This run uses the IHP SG13G2 PDK with a modified .lib file. The gates' delay, capacitance and power values were changed, so the results differ from those of the original IHP SG13G2. The other PDK files (.lef, .gds, wire RC) are unchanged.

[config.mk]
export PLATFORM = ihp-sg13g2
export DESIGN_NAME = mem_stage_controller
export DESIGN_NICKNAME = d
export VERILOG_FILES = /design/src/rtl/mem_stage_controller.sv
export SDC_FILE = /design/constraint.sdc
export NUM_CORES = 1
export LEC_CHECK = 0
export ABC_AREA = 1
export BUFFER_PORTS_ARGS = -buffer_cell sg13g2_buf_4
export CAP_MARGIN = 20
export CORE_MARGIN = 20
export CORE_UTILIZATION = 47
export CTS_BUF_LIST = sg13g2_buf_4
export DETAILED_ROUTE_END_ITERATION = 12
export GPL_TIMING_DRIVEN = 0
export LIB_FILES = /design/modified/sg13g2_stdcell_typ_1p20V_25C.lib
export PLACE_DENSITY = 0.8
export SYNTH_ARGS = -nofsm -noshare
export SYNTH_HDL_FRONTEND = slang
export SYNTH_SLANG_ARGS = --single-unit
[constraint.sdc]
create_clock -name clk -period 0.9 [get_ports clk]
set_input_delay 0.27 -clock clk [delete_from_list [all_inputs] [get_ports clk]]
set_output_delay 0.27 -clock clk [all_outputs]
set_load 0.1 [all_outputs]
[src/rtl/mem_stage_controller.sv]
// rtl/mem_stage_controller.sv - MEM-stage load/store sequencer with pipeline stall (optional MEM_TIMEOUT_EN abort)
module mem_stage_controller #(
    parameter int TIMEOUT_CYCLES = 255
) (
    input  logic        clk,
    input  logic        rst,
    input  logic [31:0] memAluResult,
    input  logic [31:0] memMemoryWriteData,
    input  logic        memMemRead,
    input  logic        memMemWrite,
    output logic        stall,
    output logic        dmemReqValid,
    output logic        dmemReqWrite,
    output logic [31:0] dmemAddr,
    output logic [31:0] dmemWData,
    input  logic        dmemReqReady,
    input  logic        dmemRespValid,
    input  logic [31:0] dmemRData,
    output logic [31:0] memReadData,
    output logic        memAccessError
);

    typedef enum logic [1:0] {IDLE, REQ, RESP, DONE} state_t;

    state_t state;
    state_t state_next;
    logic   access;
    logic   handshake;
    logic   abort;
    logic   unused_addr_lsb;

    assign access          = memMemRead | memMemWrite;
    assign handshake       = dmemReqValid & dmemReqReady;
    assign unused_addr_lsb = ^memAluResult[1:0];

`ifdef MEM_TIMEOUT_EN
    localparam logic [7:0] TIMEOUT_LAST = 8'(TIMEOUT_CYCLES - 1);

    logic [7:0] timeout_cnt;

    // A handshake or response landing on the last allowed cycle still wins.
    always_comb begin
        abort = 1'b0;
        if (timeout_cnt == TIMEOUT_LAST) begin
            if (state == REQ)
                abort = !handshake;
            else if (state == RESP)
                abort = !dmemRespValid;
        end
    end

    always_ff @(posedge clk) begin
        if (rst) begin
            timeout_cnt    <= 8'd0;
            memAccessError <= 1'b0;
        end else begin
            memAccessError <= abort;
            if (state == IDLE && access)
                timeout_cnt <= 8'd0;
            else if (state == REQ || state == RESP)
                timeout_cnt <= timeout_cnt + 8'd1;
        end
    end
`else
    logic unused_cfg;

    assign abort          = 1'b0;
    assign memAccessError = 1'b0;
    assign unused_cfg     = (TIMEOUT_CYCLES != 0);
`endif

    always_ff @(posedge clk) begin
        if (rst)
            state <= IDLE;
        else
            state <= state_next;
    end

    always_comb begin
        state_next = state;
        case (state)
            IDLE: if (access) state_next = REQ;
            REQ: begin
                if (handshake)
                    state_next = dmemReqWrite ? DONE : RESP;
                else if (abort)
                    state_next = DONE;
            end
            RESP: if (dmemRespValid || abort) state_next = DONE;
            DONE: state_next = IDLE;
            default: state_next = IDLE;
        endcase
    end

    // Stall depends only on state and strobes so the barriers never see memory-side timing.
    always_comb begin
        stall = 1'b0;
        case (state)
            IDLE:    stall = access;
            REQ:     stall = 1'b1;
            RESP:    stall = 1'b1;
            default: stall = 1'b0;
        endcase
    end

    always_ff @(posedge clk) begin
        if (rst) begin
            dmemReqValid <= 1'b0;
            dmemReqWrite <= 1'b0;
            dmemAddr     <= 32'd0;
            dmemWData    <= 32'd0;
            memReadData  <= 32'd0;
        end else begin
            case (state)
                IDLE: begin
                    if (access) begin
                        dmemReqValid <= 1'b1;
                        dmemReqWrite <= memMemWrite;
                        dmemAddr     <= {memAluResult[31:2], 2'b00};
                        dmemWData    <= memMemoryWriteData;
                    end
                end
                REQ: begin
                    if (handshake || abort)
                        dmemReqValid <= 1'b0;
                    if (!handshake && abort && !dmemReqWrite)
                        memReadData <= 32'hDEADBEEF;
                end
                RESP: begin
                    if (dmemRespValid)
                        memReadData <= dmemRData;
                    else if (abort)
                        memReadData <= 32'hDEADBEEF;
                end
                default: ;
            endcase
        end
    end

endmodule

[ihp-sg13g2_excerpts/config.mk]
# From ihp-sg13g2/config.mk (excerpt)
# A value set with ?= is a default, which the design's own settings replace.
export DONT_USE_CELLS += \
sg13g2_lgcp_1 \
sg13g2_sighold \
sg13g2_slgcp_1 \
sg13g2_dfrbp_2
export IO_PLACER_V ?= Metal2
export IO_PLACER_H ?= Metal3
export MIN_ROUTING_LAYER    ?= Metal2
export MAX_ROUTING_LAYER    ?= Metal5
[ihp-sg13g2_excerpts/tech.lef]
# From ihp-sg13g2/lef/sg13g2_tech.lef (excerpt)
LAYER Metal2
  TYPE ROUTING ;
  DIRECTION VERTICAL ;
  PITCH 0.48 ;
  WIDTH 0.20 ;
END Metal2
LAYER Metal3
  TYPE ROUTING ;
  DIRECTION HORIZONTAL ;
  PITCH 0.42 ;
  WIDTH 0.20 ;
END Metal3
LAYER Metal4
  TYPE ROUTING ;
  DIRECTION VERTICAL ;
  PITCH 0.48 ;
  WIDTH 0.20 ;
END Metal4
LAYER Metal5
  TYPE ROUTING ;
  DIRECTION HORIZONTAL ;
  PITCH 0.42 ;
  WIDTH 0.20 ;
END Metal5
# From ihp-sg13g2/lef/sg13g2_stdcell.lef (excerpt)
SITE CoreSite
  CLASS CORE ;
  SIZE 0.48 BY 3.78 ;
END CoreSite
[ihp-sg13g2_excerpts/setRC.tcl]
# From ihp-sg13g2/setRC.tcl (excerpt)
# Resistance in kohm and capacitance in pF, per um of wire. Final timing uses extracted values instead.
set_layer_rc -layer Metal2 -resistance 2.53519E-03 -capacitance 1.69121E-04
set_layer_rc -layer Metal3 -resistance 1.54329E-03 -capacitance 1.82832E-04
set_layer_rc -layer Metal4 -resistance 6.31424E-04 -capacitance 1.66454E-04
set_layer_rc -layer Metal5 -resistance 6.84051E-04 -capacitance 8.57431E-05
set_wire_rc -signal -resistance 2.07259E-03 -capacitance 1.73072E-04
set_wire_rc -clock -resistance 2.48603E-03 -capacitance 1.44812E-04
[ihp-sg13g2_excerpts/modified/cells.lib]
/* modified .lib (not the original values) */
/* Excerpt of the modified library that the flow read. Cells: for some kinds of gate, the type with
   the most instances after synthesis (run 1). It also covers part of the worst setup path after
   synthesis (run 1). Some of that path's arcs have their delay table, with only the index points
   near the path's slews and loads. The other tables are samples, cut to their first index points.
   Everything else is left out. */
/* /design/modified/sg13g2_stdcell_typ_1p20V_25C.lib (modified) */
library (sg13g2_stdcell_typ_1p20V_25C) {
  delay_model : table_lookup;
  capacitive_load_unit (1,pf);
  leakage_power_unit : "1pW";
  time_unit : "1ns";
  voltage_unit : "1V";
  nom_voltage : 1.2;
  power_lut_template (POWER_7x7ds1) {
    variable_1 : input_transition_time;
    variable_2 : total_output_net_capacitance;
  }
  lu_table_template (TIMING_DELAY_7x7ds1) {
    variable_1 : input_net_transition;
    variable_2 : total_output_net_capacitance;
  }
  power_lut_template (passive_POWER_7x1ds1) {
    variable_1 : input_transition_time;
  }
  cell (sg13g2_buf_16) {
    area : 45.36;
    pin (X) {
      direction : "output";
      function : "A";
      timing () {
        related_pin : "A";
        timing_sense : positive_unate;
        timing_type : combinational;
        cell_rise (TIMING_DELAY_7x7ds1) {
          index_1 ("0.0186, 0.0966");
          index_2 ("0.001, 0.3744, 0.624");
          values ( \
            "0.069962, 0.162428, 0.217504", \
            "0.117012, 0.21097, 0.26593" \
          );
        }
      }
    }
    pin (A) {
      direction : "input";
      capacitance : 0.0170499;
      rise_capacitance : 0.0173358;
      fall_capacitance : 0.016764;
    }
  }
  cell (sg13g2_buf_8) {
    area : 23.5872;
    cell_leakage_power : 879.716;
    pin (X) {
      direction : "output";
      function : "A";
    }
    pin (A) {
      direction : "input";
      capacitance : 0.00856578;
      rise_capacitance : 0.00870885;
      fall_capacitance : 0.00842272;
    }
  }
  cell (sg13g2_dfrbpq_1) {
    area : 48.9888;
    cell_leakage_power : 658.566;
    pin (Q) {
      direction : "output";
      function : "IQ";
      timing () {
        related_pin : "CLK";
        timing_sense : non_unate;
        timing_type : rising_edge;
        cell_rise (TIMING_DELAY_7x7ds1) {
          index_1 ("0.0186, 0.0966, 0.174");
          index_2 ("0.001, 0.0234");
          values ( \
            "0.129739, 0.183891", \
            "0.160923, 0.215553", \
            "0.182228, 0.236757" \
          );
        }
      }
    }
    pin (CLK) {
      direction : "input";
      capacitance : 0.00252041;
      rise_capacitance : 0.00270211;
      fall_capacitance : 0.00230842;
      internal_power () {
        rise_power (passive_POWER_7x1ds1) {
          index_1 ("0.0186, 0.0966, 0.174");
          values ( \
            "0.0196633, 0.0189757, 0.0190227" \
          );
        }
      }
    }
    pin (D) {
      direction : "input";
      capacitance : 0.00129185;
      rise_capacitance : 0.00128267;
      fall_capacitance : 0.00130105;
    }
    pin (RESET_B) {
      direction : "input";
      capacitance : 0.00462886;
      rise_capacitance : 0.0046379;
      fall_capacitance : 0.00462133;
    }
    ff (IQ,IQN) {
      clear : "RESET_B'";
      clocked_on : "CLK";
      next_state : "D";
    }
  }
  cell (sg13g2_inv_1) {
    area : 5.4432;
    cell_leakage_power : 63.0032;
    pin (Y) {
      direction : "output";
      function : "!(A)";
      timing () {
        related_pin : "A";
        timing_sense : negative_unate;
        timing_type : combinational;
        cell_rise (TIMING_DELAY_7x7ds1) {
          index_1 ("0.0186, 0.0966, 0.174");
          index_2 ("0.001, 0.0234");
          values ( \
            "0.0189195, 0.0781051", \
            "0.0366467, 0.117189", \
            "0.0455026, 0.148148" \
          );
        }
      }
      internal_power () {
        related_pin : "A";
        rise_power (POWER_7x7ds1) {
          index_1 ("0.0186, 0.0966");
          index_2 ("0.001, 0.0234");
          values ( \
            "0.00245976, 0.0031631", \
            "0.00245903, 0.00277158" \
          );
        }
      }
    }
    pin (A) {
      direction : "input";
      capacitance : 0.00278143;
      rise_capacitance : 0.00283162;
      fall_capacitance : 0.00273124;
    }
  }
  cell (sg13g2_nand2_1) {
    area : 7.2576;
    pin (Y) {
      direction : "output";
      function : "!(A*B)";
      timing () {
        related_pin : "A";
        timing_sense : negative_unate;
        timing_type : combinational;
        cell_fall (TIMING_DELAY_7x7ds1) {
          index_1 ("0.0186, 0.0966");
          index_2 ("0.0648, 0.108, 0.18");
          values ( \
            "0.20226, 0.323892, 0.526414", \
            "0.231553, 0.353229, 0.556074" \
          );
        }
      }
    }
    pin (A) {
      direction : "input";
      capacitance : 0.00337654;
      rise_capacitance : 0.00342534;
      fall_capacitance : 0.00332774;
    }
    pin (B) {
      direction : "input";
      capacitance : 0.0034844;
      rise_capacitance : 0.00362236;
      fall_capacitance : 0.00334643;
    }
  }
  cell (sg13g2_nand2_2) {
    area : 10.8864;
    pin (Y) {
      direction : "output";
      function : "!(A*B)";
      timing () {
        related_pin : "B";
        timing_sense : negative_unate;
        timing_type : combinational;
        cell_rise (TIMING_DELAY_7x7ds1) {
          index_1 ("0.0186, 0.0966");
          index_2 ("0.001, 0.0468");
          values ( \
            "0.0169828, 0.062324", \
            "0.0336532, 0.0921178" \
          );
        }
      }
    }
    pin (A) {
      direction : "input";
      capacitance : 0.0065422;
      rise_capacitance : 0.00665054;
      fall_capacitance : 0.00643387;
    }
    pin (B) {
      direction : "input";
      capacitance : 0.00668436;
      rise_capacitance : 0.0069642;
      fall_capacitance : 0.00640452;
    }
  }
  cell (sg13g2_nand2b_1) {
    area : 9.072;
    cell_leakage_power : 180.065;
    pin (Y) {
      direction : "output";
      function : "!(!A_N*B)";
      timing () {
        related_pin : "B";
        timing_sense : negative_unate;
        timing_type : combinational;
        cell_fall (TIMING_DELAY_7x7ds1) {
          index_1 ("0.0186, 0.0966, 0.174");
          index_2 ("0.001, 0.0234, 0.039");
          values ( \
            "0.0261202, 0.0914291, 0.135559", \
            "0.0422067, 0.115897, 0.160664", \
            "0.0520439, 0.137193, 0.184192" \
          );
        }
      }
      internal_power () {
        related_pin : "B";
        rise_power (POWER_7x7ds1) {
          index_1 ("0.0186, 0.0966, 0.174");
          index_2 ("0.001, 0.0234, 0.039");
          values ( \
            "0.00250561, 0.00269339, 0.00266126", \
            "0.00232818, 0.00253162, 0.00256125", \
            "0.00248809, 0.00245763, 0.00250251" \
          );
        }
      }
    }
    pin (A_N) {
      direction : "input";
      capacitance : 0.00262335;
      rise_capacitance : 0.00265836;
      fall_capacitance : 0.00258834;
    }
    pin (B) {
      direction : "input";
      capacitance : 0.00353968;
      rise_capacitance : 0.00367814;
      fall_capacitance : 0.00340124;
    }
  }
  cell (sg13g2_nor2_2) {
    area : 10.8864;
    cell_leakage_power : 263.719;
    pin (Y) {
      direction : "output";
      function : "!(A+B)";
      timing () {
        related_pin : "A";
        timing_sense : negative_unate;
        timing_type : combinational;
        cell_rise (TIMING_DELAY_7x7ds1) {
          index_1 ("0.0186, 0.0966, 0.174");
          index_2 ("0.001, 0.0234, 0.039");
          values ( \
            "0.0429401, 0.115761, 0.1652", \
            "0.0683736, 0.149219, 0.199526", \
            "0.0813035, 0.175196, 0.228437" \
          );
        }
      }
    }
    pin (A) {
      direction : "input";
      capacitance : 0.00719612;
      rise_capacitance : 0.00713942;
      fall_capacitance : 0.00725281;
    }
    pin (B) {
      direction : "input";
      capacitance : 0.00694936;
      rise_capacitance : 0.00713139;
      fall_capacitance : 0.00676731;
    }
  }
  cell (sg13g2_o21ai_1) {
    area : 9.072;
    cell_leakage_power : 129.173;
    pin (Y) {
      direction : "output";
      function : "!((A1+A2)*B1)";
      timing () {
        related_pin : "A1";
        timing_sense : negative_unate;
        timing_type : combinational;
        cell_rise (TIMING_DELAY_7x7ds1) {
          index_1 ("0.0186, 0.0966, 0.174");
          index_2 ("0.001, 0.0234");
          values ( \
            "0.0701836, 0.234808", \
            "0.100116, 0.268834", \
            "0.119578, 0.297953" \
          );
        }
      }
    }
    pin (A1) {
      direction : "input";
      capacitance : 0.00333783;
      rise_capacitance : 0.00342954;
      fall_capacitance : 0.00324613;
    }
    pin (A2) {
      direction : "input";
      capacitance : 0.00330719;
      rise_capacitance : 0.00349226;
      fall_capacitance : 0.00312212;
    }
    pin (B1) {
      direction : "input";
      capacitance : 0.00317753;
      rise_capacitance : 0.00326662;
      fall_capacitance : 0.00308844;
    }
  }
  cell (sg13g2_tiehi) {
    area : 7.2576;
    cell_leakage_power : 70.8406;
    pin (L_HI) {
      direction : "output";
      function : "1";
    }
  }
  cell (sg13g2_xnor2_1) {
    area : 14.5152;
    cell_leakage_power : 175.29;
    pin (Y) {
      direction : "output";
      function : "!(A^B)";
      timing () {
        related_pin : "A";
        timing_sense : non_unate;
        timing_type : combinational;
        cell_rise (TIMING_DELAY_7x7ds1) {
          index_1 ("0.0186, 0.0966");
          index_2 ("0.001, 0.0234, 0.039");
          values ( \
            "0.0402531, 0.137947, 0.204497", \
            "0.060634, 0.161751, 0.22857" \
          );
        }
      }
    }
    pin (A) {
      direction : "input";
      capacitance : 0.00719589;
      rise_capacitance : 0.00723837;
      fall_capacitance : 0.00715341;
    }
    pin (B) {
      direction : "input";
      capacitance : 0.00651304;
      rise_capacitance : 0.0065403;
      fall_capacitance : 0.00648577;
    }
  }
}
(results with the modified .lib)
-- Yosys cells after proc, flatten, opt, wreduce, memory -nomap -nowiden
Cells that the tools add are included.
- eq/ne operators: 6
- mux-type cells: 10
- bitwise operators: 2
- reduce and logical (&&, ||, !) cells: 7
- operator list (operator ; number):
    $mux 32 ; 1
    $pmux 2 s4 ; 1
    $mux 2 ; 3
    $ne 2x2->1 const B ; 3
    $reduce_and 3->1 ; 2
    $eq 2x2->1 const B ; 2
    $pmux 1 s2 ; 2
    $reduce_and 2->1 ; 2
    $mux 1 ; 3
    $eq 2x1->1 const B ; 1
    $logic_not 2->1 ; 1
    $reduce_bool 2->1 ; 1
    $reduce_or 2->1 ; 1
    $and 1x1->1 ; 1
    $or 1x1->1 ; 1
- register bits: 98
- input port bits: 102
- output and inout bits: 100
- word-level logic and storage cells: 31

-- Depth between registers and ports, before layout
Gate-level depths: netlist (run 1).
- word-level depth: 3
- mapped depth: 8
- gate-level depth less buffers: 8

-- Least setup slack after synthesis (run 1)
No wires, ideal clock.
- path type: in2out
- start: input memMemWrite
- end: output stall
- arrival: 0.922 ns
- data required time: 0.630 ns
- setup slack: -0.292 ns
- stages on the path: 6
- path buffers: 2
- path through: inv_1 nand2b_1 nand2_2 buf_16 buf_16 nand2_1
- longest elaborated chain between the ends: 2
- ends and longest elaborated chain (what ; RTL line ; source):
    start: declaration ; 10 ; input logic memMemWrite,
    $or 1x1->1 ; 32 ; assign access = memMemRead | memMemWrite;
    $pmux 1 s2 ; 98 ; case (state)
    end: declaration ; 11 ; output logic stall,
No other way between the ends.

-- Worst setup path after layout (run 1)
- start: register state[1]
- end: output stall
- longest elaborated chain between the ends: 3
- elaborated cells on any way between the ends: 5
- classes of those cells: 2 x eq/ne; 1 x mux; 2 x reduce/logical
- ends and longest elaborated chain (what ; RTL line ; source):
    start: declaration ; 25 ; state_t state;
    start signal: assignment ; 76 ; state <= state_next;
    $eq 2x2->1 or $eq 2x1->1 (tied branches) ; 98 ;
    $reduce_or 2->1 (no source line) ; -- ;
    $pmux 1 s2 * ; 98 ;
Every way passes the cells marked *; elsewhere a longest branch is shown, timed or not.

-- Cells and area after synthesis (run 1), for the excerpt's cell types
- cells by type (cell ; number ; area of all instances (um2)):
    nand2b_1 ; 181 ; 1642.0
    inv_1 ; 100 ; 544.3
    dfrbpq_1 ; 98 ; 4800.9
    nand2_1 ; 14 ; 101.6
    buf_8 ; 9 ; 212.3
    buf_16 ; 5 ; 226.8
    xnor2_1 ; 1 ; 14.5
    nand2_2 ; 1 ; 10.9
    nor2_2 ; 1 ; 10.9
    o21ai_1 ; 1 ; 9.1
    tiehi ; 1 ; 7.3
    types not in the excerpt (11) ; 132 ; 1250.1
    total ; 544 ; 8830.7

-- Cell delays on the worst setup path before layout (run 1)
No wires, ideal clock.
- path type: in2out
- input arrival: 0.2700 ns
- arcs (cell ; pins ; edge in and out ; slew at the input (ns) ; fanout ; load (pF) ; arc delay (ns) ; arrival at the output (ns)):
    inv_1 ; A -> Y ; fall -> rise ; 0.0000 ; 2 ; 0.0071 ; 0.0294 ; 0.2994
    nand2b_1 ; B -> Y ; rise -> fall ; 0.0305 ; 1 ; 0.0064 ; 0.0446 ; 0.3441
    nand2_2 ; B -> Y ; fall -> rise ; 0.0360 ; 4 ; 0.0361 ; 0.0577 ; 0.4018
    buf_16 ; A -> X ; rise -> rise ; 0.0607 ; 10 ; 0.0910 ; 0.1178 ; 0.5197
    buf_16 ; A -> X ; rise -> rise ; 0.0475 ; 10 ; 0.0365 ; 0.0962 ; 0.6159
    nand2_1 ; A -> Y ; rise -> fall ; 0.0304 ; 1 ; 0.1000 ; 0.3058 ; 0.9217
- arrival: 0.9217 ns
- data required time: 0.6300 ns
- setup slack: -0.2917 ns

(results with the modified .lib)
==> run metrics, run 1 <==
status finished with violations; failing checks max-fanout violations, negative setup slack; clock sink count 98; Least-Margin Pin Slew 0.326 ns; Tap Cells 0; nets 1,099; IR drop worst, VDD 51.2 mV; RSZ-0062 raised after global routing yes; clock insertion delay at the later pin of the skew report 0.38 ns; DP Area 12,600 um^2; pins over their fanout limit 1; mapped cell area 8830 um^2; TritonRoute pass-1 iters 4; WL/cell 38.7 um; vias per cell 6.00; CTS root buf buf_4; reg2reg start state[1]$_SDFFE_PP0P_; area grow syn2layout 97.6%; Crit path largest cell delay 0.18 ns; PwrDens 2380 nW/um^2; Top-Level Pins 202; sequential share of the synthesized area 54.4%; total CTS buffers 17; Seq cells post-synth 98; gpl congestion 0.564; hold buffers post-CTS 0; top cells by area, synth dfrbpq_1 54%, nand2b_1 19%, nand3_1 10%; core area 18,100 um^2; first-pass GRT wire length 45,100 um; max-cap viol count 0; final core utilization 96.4%; antenna-violating nets left 0; vias 6,049; Main synth FF type dfrbpq_1; share of cells above drive strength 1 38.1%; register area 4970 um^2; R2R cell count 13; 1st-iter DRT viols 524; post-synthesis cell count 544; # diodes 0; top-count cell post-synth nand2b_1; post-synth top area share 54.4%; PortBufs 196; detailed-route DRC error count 0; fillers 232; Final Hold Viols 0; CP Launch Type flop; most used cell, CP buf_16; Crit path max-delay family buffers and inverters; Clock transition at path regs 0.07 ns; fin crit period 1.44 ns; Starting Density 48.8%; WP depth 7; Setup TNS -32.72 ns; Worst EP required 0.63 ns; final period utilization 160%; area leader, netlist dfrbpq_1; list of most frequent post-synthesis cells 181 x nand2b_1, 100 x inv_1, 98 x dfrbpq_1; chip height 177 um; Reg-to-Reg End dmemAddr[19]$_SDFFE_PP0P_; P_leak 0.445 uW; clk_skew 0.00761 ns; area of the multi-input gates 2840 um^2; GRT overflow 0; worst-path cell chain nor2_2 > nand2_2 > buf_16 > buf_16 > buf_16 > nand2_2 > buf_16; full die area 31,400 um^2; die width 177 um; slowest CP cell dfrbpq_2; # rows 35; initial antenna violation count 0; final instance area 17,500 um^2; Setup violations, final 191; Max Slew Vio Count 0; R2R setup slack -0.52 ns; synth warn 1; CP startpoint state[1]$_SDFFE_PP0P_; total power 41,600 uW; Hold/Removal Path Class input pin to flop; worst-case clock buffer depth 2; Crit Path Max Fanout 2; drt total wl 39,100 um; Synth Area per Inst 16.2 um^2; GRT Resource Usage Total 13.3%; CP Capture Point stall; Worst setup EP type output port; vias in the first global route 5,359; TritonCTS clock tree done; post-route setup slack -0.536 ns; HPWL Detailed 18,000 um; worst setup path class flop to output port; Buf/Inv on CP 4; Max Clk Rate 0.696 GHz; Synth cell types 22; Arrival @ worst endpoint 1.17 ns; H-tree depth 4; relative slew slack 87.0%; largest net degree at the start of global routing 17
## how the worst min path moves through the flow
stage               depth (start not counted)  slack [ns]                          to                       start
floorplan                                   1        0.32       state[1]$_SDFFE_PP0P_                         rst
global placement                            3        0.27  dmemWData[23]$_SDFFE_PP0P_  dmemWData[23]$_SDFFE_PP0P_
detailed placement                          3        0.27  dmemWData[27]$_SDFFE_PP0P_  dmemWData[27]$_SDFFE_PP0P_
CTS                                         2        0.03       state[1]$_SDFFE_PP0P_                         rst
global route                                2        0.03       state[1]$_SDFFE_PP0P_                         rst
finish                                      2        0.06       state[1]$_SDFFE_PP0P_                         rst
## routing by layer
metal	up-vias	wire (um)	GRT usage, %
Metal5	-	6	0
Metal3	487	13400	16.4
Metal1	2521	-	-
Metal4	2	4750	1.01
Metal2	3039	20900	38.9
## report_power, final
part,internal (uW),switching (uW)
Combinational,15800,8220
Sequential,13800,1130
Clock,1490,1130
## stage by stage
step,worst slack (ns),hold slack [ns],instances
5_1_grt,-0.610,0.0284,1009
2_1_floorplan,-0.138,0.324,643
6_report,-0.536,0.0619,1009
3_3_place_gp,-0.371,0.266,839
3_5_place_dp,-1.12,0.267,868
4_1_cts,-0.587,0.0300,962
## cells by family (layout without fill, tap and decap cells)
group,Yosys count,count (layout),synth area share [%]
other,2,101,0.164
AOI/OAI and AO/OA,1,1,0.103
DFF,98,98,54.4
and+or+nand+nor,306,306,31.8
xor gates and xnor gates,1,1,0.164
buffers and inverters,136,502,13.4
## cell usage in the layout (no fill, tap or decap), drive strengths merged
cell type	Yosys	layout
xnor2	1	1
dfrbpq	98	98
nand3b	1	1
nor3	1	1
nor2	2	2
buf	33	385
tiehi	1	98
nand2b	190	190
o21ai	1	1
nand3	97	97
tielo	1	3
nand2	15	15
inv	103	117
## sequential cells by signal (all words and copies together) (netlist names)
register	cells
dmemAddr	30
dmemReqValid	1
state	2
dmemWData	32
memReadData	32
dmemReqWrite	1
## layout make-up
cell class,instances,share of cell area (%)
Clock inverter,14,0.437
Sequential cell,98,28.5
Clock buffer,17,1.41
Buffer,33,3.84
Multi-Input combinational cell,308,16.3
Timing Repair Buffer,335,42.0
Tie cell,101,4.20
Inverter,103,3.41
## timing repair
action,CTS,global route
pin swaps,2,8
gates resized for setup,348,38
endpoints found under the hold margin,0,0
setup buffers,72,52
setup endpoints to repair,186,195
(Power assumes the default switching activity.)
==> inputs of run 2 (changes only) <==
--- a/config.mk
+++ b/config.mk
@@ -5,11 +5,10 @@
 export SDC_FILE = /design/constraint.sdc
 export NUM_CORES = 1
 export LEC_CHECK = 0
-export ABC_AREA = 1
 export BUFFER_PORTS_ARGS = -buffer_cell sg13g2_buf_4
 export CAP_MARGIN = 20
 export CORE_MARGIN = 20
-export CORE_UTILIZATION = 47
+export CORE_UTILIZATION = 46
 export CTS_BUF_LIST = sg13g2_buf_4
 export DETAILED_ROUTE_END_ITERATION = 12
 export GPL_TIMING_DRIVEN = 0
==> constraint.sdc (replaced) <==
create_clock -name clk -period 0.9 [get_ports clk]
set_input_delay 0.09 -clock clk [delete_from_list [all_inputs] [get_ports clk]]
set_output_delay 0.09 -clock clk [all_outputs]
set_load 0.1 [all_outputs]
(results with the modified .lib)
==> run 2 against run 1 <==
Against the previous run:
- hold slack got worse by 0.041 ns
- register-to-register slack improved by 0.22 ns
- the run still ends with max-fanout violations, negative setup slack unresolved
- count of clock-buffer cells in the layout did not move
==> run metrics, run 2 <==
list of most frequent post-synthesis cells 98 x dfrbpq_1, 66 x o21ai_1, 64 x a21oi_1; core area 17,200 um^2 (-4.9%); WL Metal3 9740 um (-27%); vias 5,028 (-17%); Hold/Removal Path Class input pin to flop; PwrDens 1140 nW/um^2 (-52%); IR drop worst, VDD 22.1 mV (-57%); Synth Area per Inst 19.9 um^2 (+23%); Top Layer Used Metal4; # diodes 0 (unchanged); pins over their fanout limit 1 (unchanged); Metal4 Wirelength 1890 um (-60%); final period utilization 138% (-22 points); clock insertion delay at the later pin of the skew report 0.39 ns (about the same); Worst EP required 0.81 ns (+0.18 ns); post-synth top area share 57.8% (+3.4 points); commonest non-fill, non-tap cell in the layout buf_4; RSZ-0062 raised after global routing yes; slowest CP cell buf_8; worst-case clock buffer depth 2 (unchanged); post-route setup slack -0.338 ns (+0.198 ns); Seq cells post-synth 98 (unchanged); Final Hold Viols 0 (unchanged); share of cells above drive strength 1 30.9% (-7.2 points); top cells by area, synth dfrbpq_1 58%, o21ai_1 7.2%, a21oi_1 7.0%; CP Launch Type flop; Synth cell types 24 (+9.1%); synth warn 1 (unchanged); full die area 30,400 um^2 (-3.0%); area grow syn2layout 84.8%; H-tree depth 4 (unchanged); antenna-violating nets left 0 (unchanged); relative slew slack 88.6% (+1.6 points); chip height 174 um (-1.5%); Metal2 WL 16,300 um (-22%); HPWL Detailed 17,900 um (-0.56%); status finished with violations; top-count cell post-synth dfrbpq_1; Tap Cells 0 (unchanged); TritonRoute pass-1 iters 4 (unchanged); fin crit period 1.24 ns (-0.198 ns); detailed-route DRC error count 0 (unchanged); WL/cell 31.2 um (-19%); max-cap viol count 0 (unchanged); commonest non-fill, non-tap cells in the layout 126 x buf_4, 117 x buf_8, 101 x dlygate4sd3_1; Least-Margin Pin Slew 0.285 ns (-0.0410 ns); Max Slew Vio Count 0 (unchanged); first-pass GRT wire length 38,200 um (-15%); gpl congestion 0.574 (+1.8%); drt total wl 27,900 um (-29%); clock sink count 98 (unchanged); P_leak 0.410 uW (-7.7%); total power 17,600 uW (-58%); vias per cell 5.63 (-6.1%); Main synth FF type dfrbpq_1; # rows 34 (-2.9%); Crit path largest cell delay 0.20 ns (+0.02 ns); 1st-iter DRT viols 273 (-48%); clk_skew 0.0117 ns (+0.00411 ns); final core utilization 89.2% (-7.2 points); largest net degree at the start of global routing 17 (unchanged); post-synthesis cell count 417 (-23%); Largest regs dmemWData x32, memReadData x32, dmemAddr x30; fillers 460 (+98%); vias in the first global route 5,023 (-6.3%); GRT Resource Usage Total 11.2% (-2.2 points); Max Clk Rate 0.808 GHz (+16%); Clock transition at path regs 0.07 ns (about the same); CTS root buf buf_4; sequential share of the synthesized area 57.8% (+3.4 points); Arrival @ worst endpoint 1.15 ns (-0.02 ns); mapped cell area 8310 um^2 (-5.9%); Starting Density 48.3% (-0.52 points); TritonCTS clock tree done; Crit Path Max Fanout 3 (+1); worst-path cell chain or2_2 > buf_16 > o21ai_1 > buf_8; PortBufs 196 (unchanged); total CTS buffers 17 (unchanged); Setup violations, final 91 (-52%); GRT overflow 0 (unchanged); Worst setup EP type output port; Top-Level Pins 202 (unchanged); worst setup path class flop to output port; failing checks max-fanout violations, negative setup slack; die width 174 um (-1.5%); initial antenna violation count 0 (unchanged); area leader, netlist dfrbpq_1; nets 983 (-11%)
==> run 2: power breakdown <==
part | switching (uW) | total [uW] | internal [uW]
Combinational | 1480 | 4040 | 2550
Clock | 1030 | 2520 | 1490
Sequential | 129 | 11000 | 10900
Total | 2640 | 17600 | 14900
==> run 2: cell type report <==
type	instances	area [um^2]	share of cell area, %
plain buffers	43	691	4.50
clock inverters	14	76.2	0.496
inverters	2	10.9	0.0709
tie cells	101	733	4.77
clock buffers	17	247	1.61
repair buffers	349	6030	39.3
flip-flops and latches	98	4810	31.3
multi-input cells	269	2760	17.9
==> run 2: worst max-delay path, delay by kind of cell, from the launching register on <==
kind            cells  cell delay [ns]
buf+inv             2             0.30
flops               1             0.17
compound gates      1             0.16
simple gates        1             0.13
==> run 2: what timing repair did <==
action,CTS,global route
endpoints found under the setup margin,90,187
pin swaps,5,21
hold buffers,99,2
setup buffers,9,4
resized for setup,49,108
hold endpoints to repair,98,2
==> run 2: worst paths after layout <==
check / start / endpoint / slack [ns] / cells after the start
worst min register to register: dmemReqValid$_SDFFE_PP0P_ / dmemReqValid$_SDFFE_PP0P_ / 0.28 / 2
worst max-delay path: state[0]$_SDFFE_PP0P_ / stall / -0.34 / 4
worst min-delay path: rst / state[0]$_SDFFE_PP0P_ / 0.02 / 4
worst max register to register: state[0]$_SDFFE_PP0P_ / dmemAddr[11]$_SDFFE_PP0P_ / -0.30 / 8
==> run 2: cells by family after synthesis <==
family | count (synthesis) | share of synthesized area (%)
DFF | 98 | 57.8
other | 2 | 0.175
buffers and inverters | 48 | 8.87
xor gates and xnor gates | 1 | 0.175
AOI/OAI and AO/OA | 131 | 14.4
muxes | 33 | 7.27
and+or+nand+nor | 104 | 11.4
==> run 2: routing by layer <==
layer | up-vias | GRT usage [%]
Metal1 | 2387 | -
Metal2 | 2403 | 31.7
Metal3 | 238 | 14.3
Metal4 | 0 | 0.885
Metal5 | - | 0
==> run 2: per-stage QoR <==
stage	setup WS (ns)	hold slack, ns	cell area (um^2)	setup TNS (ns)	cells
final	-0.338	0.0214	15400	-18.36	893
after global routing	-0.422	0.00381	15400	-22.80	893
after CTS	-0.375	0.000330	14400	-19.36	890
after detailed placement	-0.708	0.260	12200	-44.75	753
after global placement	-0.133	0.257	11900	-5.12	712
after floorplan	-0.534	0.179	9070	-0.534	516
==> inputs of run 3 (changes only) <==
--- a/config.mk
+++ b/config.mk
@@ -8,12 +8,12 @@
 export BUFFER_PORTS_ARGS = -buffer_cell sg13g2_buf_4
 export CAP_MARGIN = 20
 export CORE_MARGIN = 20
-export CORE_UTILIZATION = 46
+export CORE_UTILIZATION = 51
 export CTS_BUF_LIST = sg13g2_buf_4
 export DETAILED_ROUTE_END_ITERATION = 12
 export GPL_TIMING_DRIVEN = 0
 export LIB_FILES = /design/modified/sg13g2_stdcell_typ_1p20V_25C.lib
-export PLACE_DENSITY = 0.8
+export PLACE_DENSITY = 0.84
 export SYNTH_ARGS = -nofsm -noshare
 export SYNTH_HDL_FRONTEND = slang
 export SYNTH_SLANG_ARGS = --single-unit
==> constraint.sdc (replaced) <==
create_clock -name clk -period 1.2 [get_ports clk]
set_input_delay 0 -clock clk [delete_from_list [all_inputs] [get_ports clk]]
set_output_delay 0 -clock clk [all_outputs]
set_load 0.1 [all_outputs]
(results with the modified .lib)
==> run 3 against run 2 <==
Against the previous run:
- the flow still finishes with violations (max-fanout violations, negative setup slack)
- critical path depth grew 1
- final cell count shrank 0.34%
- first-iteration DRC count is 21% higher
- hold slack better by 0.017 ns
- global-route usage is 1.6 points higher
- routed wire length down 4.0%
- via count is 0.14% higher
- utilization rose by 0.68 points
- die area is 7.6% lower
- combinational power is 36% lower
- power shrank 28%
- critical path type unchanged
- largest cell class unchanged
- largest power group unchanged
- highest routed layer is now Metal5
==> run metrics, run 3 (synthesis gave the netlist of run 2 again) <==
share of cells above drive strength 1 30.3% (-0.57 points); Metal2 WL 15,300 um (-5.6%); Clock transition at path regs 0.07 ns (about the same); pins over their fanout limit 1 (unchanged); CTS root buf buf_4; Worst Min Path Start memMemRead; core area 15,900 um^2 (-7.8%); vias in the first global route 4,962 (-1.2%); area grow syn2layout 71.7%; worst-case clock buffer depth 2 (unchanged); Min-Delay Path Depth 5 (+1); largest net degree at the start of global routing 17 (unchanged); Hold/Removal Path Class input pin to flop; Final Hold Viols 0 (unchanged); P_sw 1910 uW (-28%); PortBufs 196 (unchanged); GRT overflow 0 (unchanged); fin crit period 1.23 ns; clk_skew 0.00946 ns (-0.00226 ns); full die area 28,100 um^2 (-7.6%); gpl congestion 0.564 (-1.8%); clock sink count 98 (unchanged); HPWL Detailed 17,800 um (-0.59%); IR drop worst, VDD 14.1 mV (-36%); fillers 423 (-8.0%); Logic pwr share 20.4% (-2.6 points); GRT Resource Usage Total 12.7% (+1.6 points); area of the multi-input gates 2760 um^2 (unchanged); post-route setup slack -0.0293 ns (+0.309 ns); commonest non-fill, non-tap cell in the layout buf_4; antenna-violating nets left 0 (unchanged); Starting Density 52.4% (+4.1 points); first-pass GRT wire length 39,500 um (+3.4%); H-tree depth 4 (unchanged); status finished with violations; Setup TNS -0.0565 ns (+18.30 ns); # rows 33 (-2.9%); TritonRoute pass-1 iters 5 (+1); max-cap viol count 0 (unchanged); PwrDens 889 nW/um^2 (-22%); sw frac 15.0% (about the same); relative slew slack 88.3% (-0.30 points); Top-Level Pins 202 (unchanged); final core utilization 89.9% (+0.68 points); commonest non-fill, non-tap cells in the layout 217 x buf_4, 100 x dlygate4sd3_1, 98 x tiehi; Setup violations, final 5 (-95%); R2R cell count 7 (-1); WL/cell 30.1 um (-3.6%); vias 5,035 (+0.14%); clock share of power 14.6% (+0.3 points); Arrival @ worst endpoint 1.23 ns (+0.08 ns); Max Slew Vio Count 0 (unchanged); CP startpoint state[1]$_SDFFE_PP0P_; Worst EP required 1.20 ns (+0.39 ns); failing checks max-fanout violations, negative setup slack; total power 12,700 uW (-28%); Least-Margin Pin Slew 0.292 ns (+0.00743 ns); total CTS buffers 17 (unchanged); reg2reg start state[1]$_SDFFE_PP0P_; DP Worst Slack -0.359 ns (+0.350 ns); Largest regs dmemWData x32, memReadData x32, dmemAddr x30; Crit Path Max Fanout 4 (+1); Reg power frac 65.0% (+2.3 points); Metal4 Wirelength 2040 um (+7.7%); CP Launch Type flop; initial antenna violation count 0 (unchanged); hold path endpoint dmemWData[15]$_SDFFE_PP0P_; nets 980 (-0.31%); Int Power 10,800 uW (-28%); Tap Cells 0 (unchanged); drt total wl 26,800 um (-4.0%); register area 4800 um^2 (about the same); R2R setup slack -0.01 ns (+0.29 ns); clock insertion delay at the later pin of the skew report 0.39 ns (about the same); worst setup path class flop to output port; WL Metal3 9400 um (-3.5%); # diodes 0 (unchanged); P_leak 0.340 uW (-17%); detailed-route DRC error count 0 (unchanged); TritonCTS clock tree done; Placed Cells 753 (unchanged); final period utilization 102%; RSZ-0062 raised after global routing yes; 1st-iter DRT viols 331 (+21%); Worst setup EP type output port; Max Clk Rate 0.813 GHz; die width 168 um (-3.9%); Non-Filler Instances 890 (-0.34%); chip height 168 um (-3.9%); Reg-to-Reg End memReadData[19]$_SDFFE_PP0P_; vias per cell 5.66 (+0.48%)
==> run 3: cell types whose count changed in the layout (fill, tap and decap cells not counted), sizes merged <==
cell / before / now
buf: 308 / 306
dlygate4sd3: 101 / 100
==> run 3: area by class of cell <==
cell class	instances	area share, %
Inverter	2	0.0763
Multi-Input combinational cell	269	19.3
Clock buffer	17	1.73
Sequential cell	98	33.7
Tie cell	101	5.14
Timing Repair Buffer	345	34.6
Clock inverter	14	0.534
Buffer	44	4.91
==> run 3: timing repair <==
item                       CTS  global route
setup buffers                6             2
hold buffers               100             0
resized for setup           17            10
pin swaps                    2             2
hold endpoints to repair    98             0
setup endpoints to repair   61            75
==> run 3: how the worst max path moves through the flow <==
stage	slack, ns	end
6_report	-0.03	stall
5_1_grt	-0.11	stall
4_1_cts	-0.04	stall
3_5_place_dp	-0.36	dmemWData[21]$_SDFFE_PP0P_
3_3_place_gp	0.27	stall
2_1_floorplan	-0.14	stall
==> run 3: power groups by stage <==
stage / Clock (uW) / Combinational (uW) / Sequential (uW)
floorplan: 0 / 648 / 8910
global placement: 0 / 1990 / 8370
detailed placement: 0 / 2090 / 8380
CTS: 1850 / 2510 / 8230
global route: 1990 / 2670 / 8230
finish: 1850 / 2590 / 8240
==> run 3: per-stage QoR <==
step	area, um^2	hold WS [ns]
floorplan	9070	0.0890
global placement	11900	0.167
detailed placement	12200	0.171
CTS	14200	0.0274
global route	14300	0.0258
finish	14300	0.0387
==> run 3: critical path, cell delays in order (launching register included) <==
cell	delay (ns)
dfrbpq_2	0.18
or2_2	0.12
buf_16	0.10
buf_16	0.09
o21ai_1	0.15
buf_8	0.19
==> run 3: metal layers <==
metal	vias up	track usage, %	share of wire [%]
Metal5	-	0	0.034
Metal1	2378	-	-
Metal4	2	1.08	7.6
Metal2	2382	37.7	57
Metal3	273	15.1	35
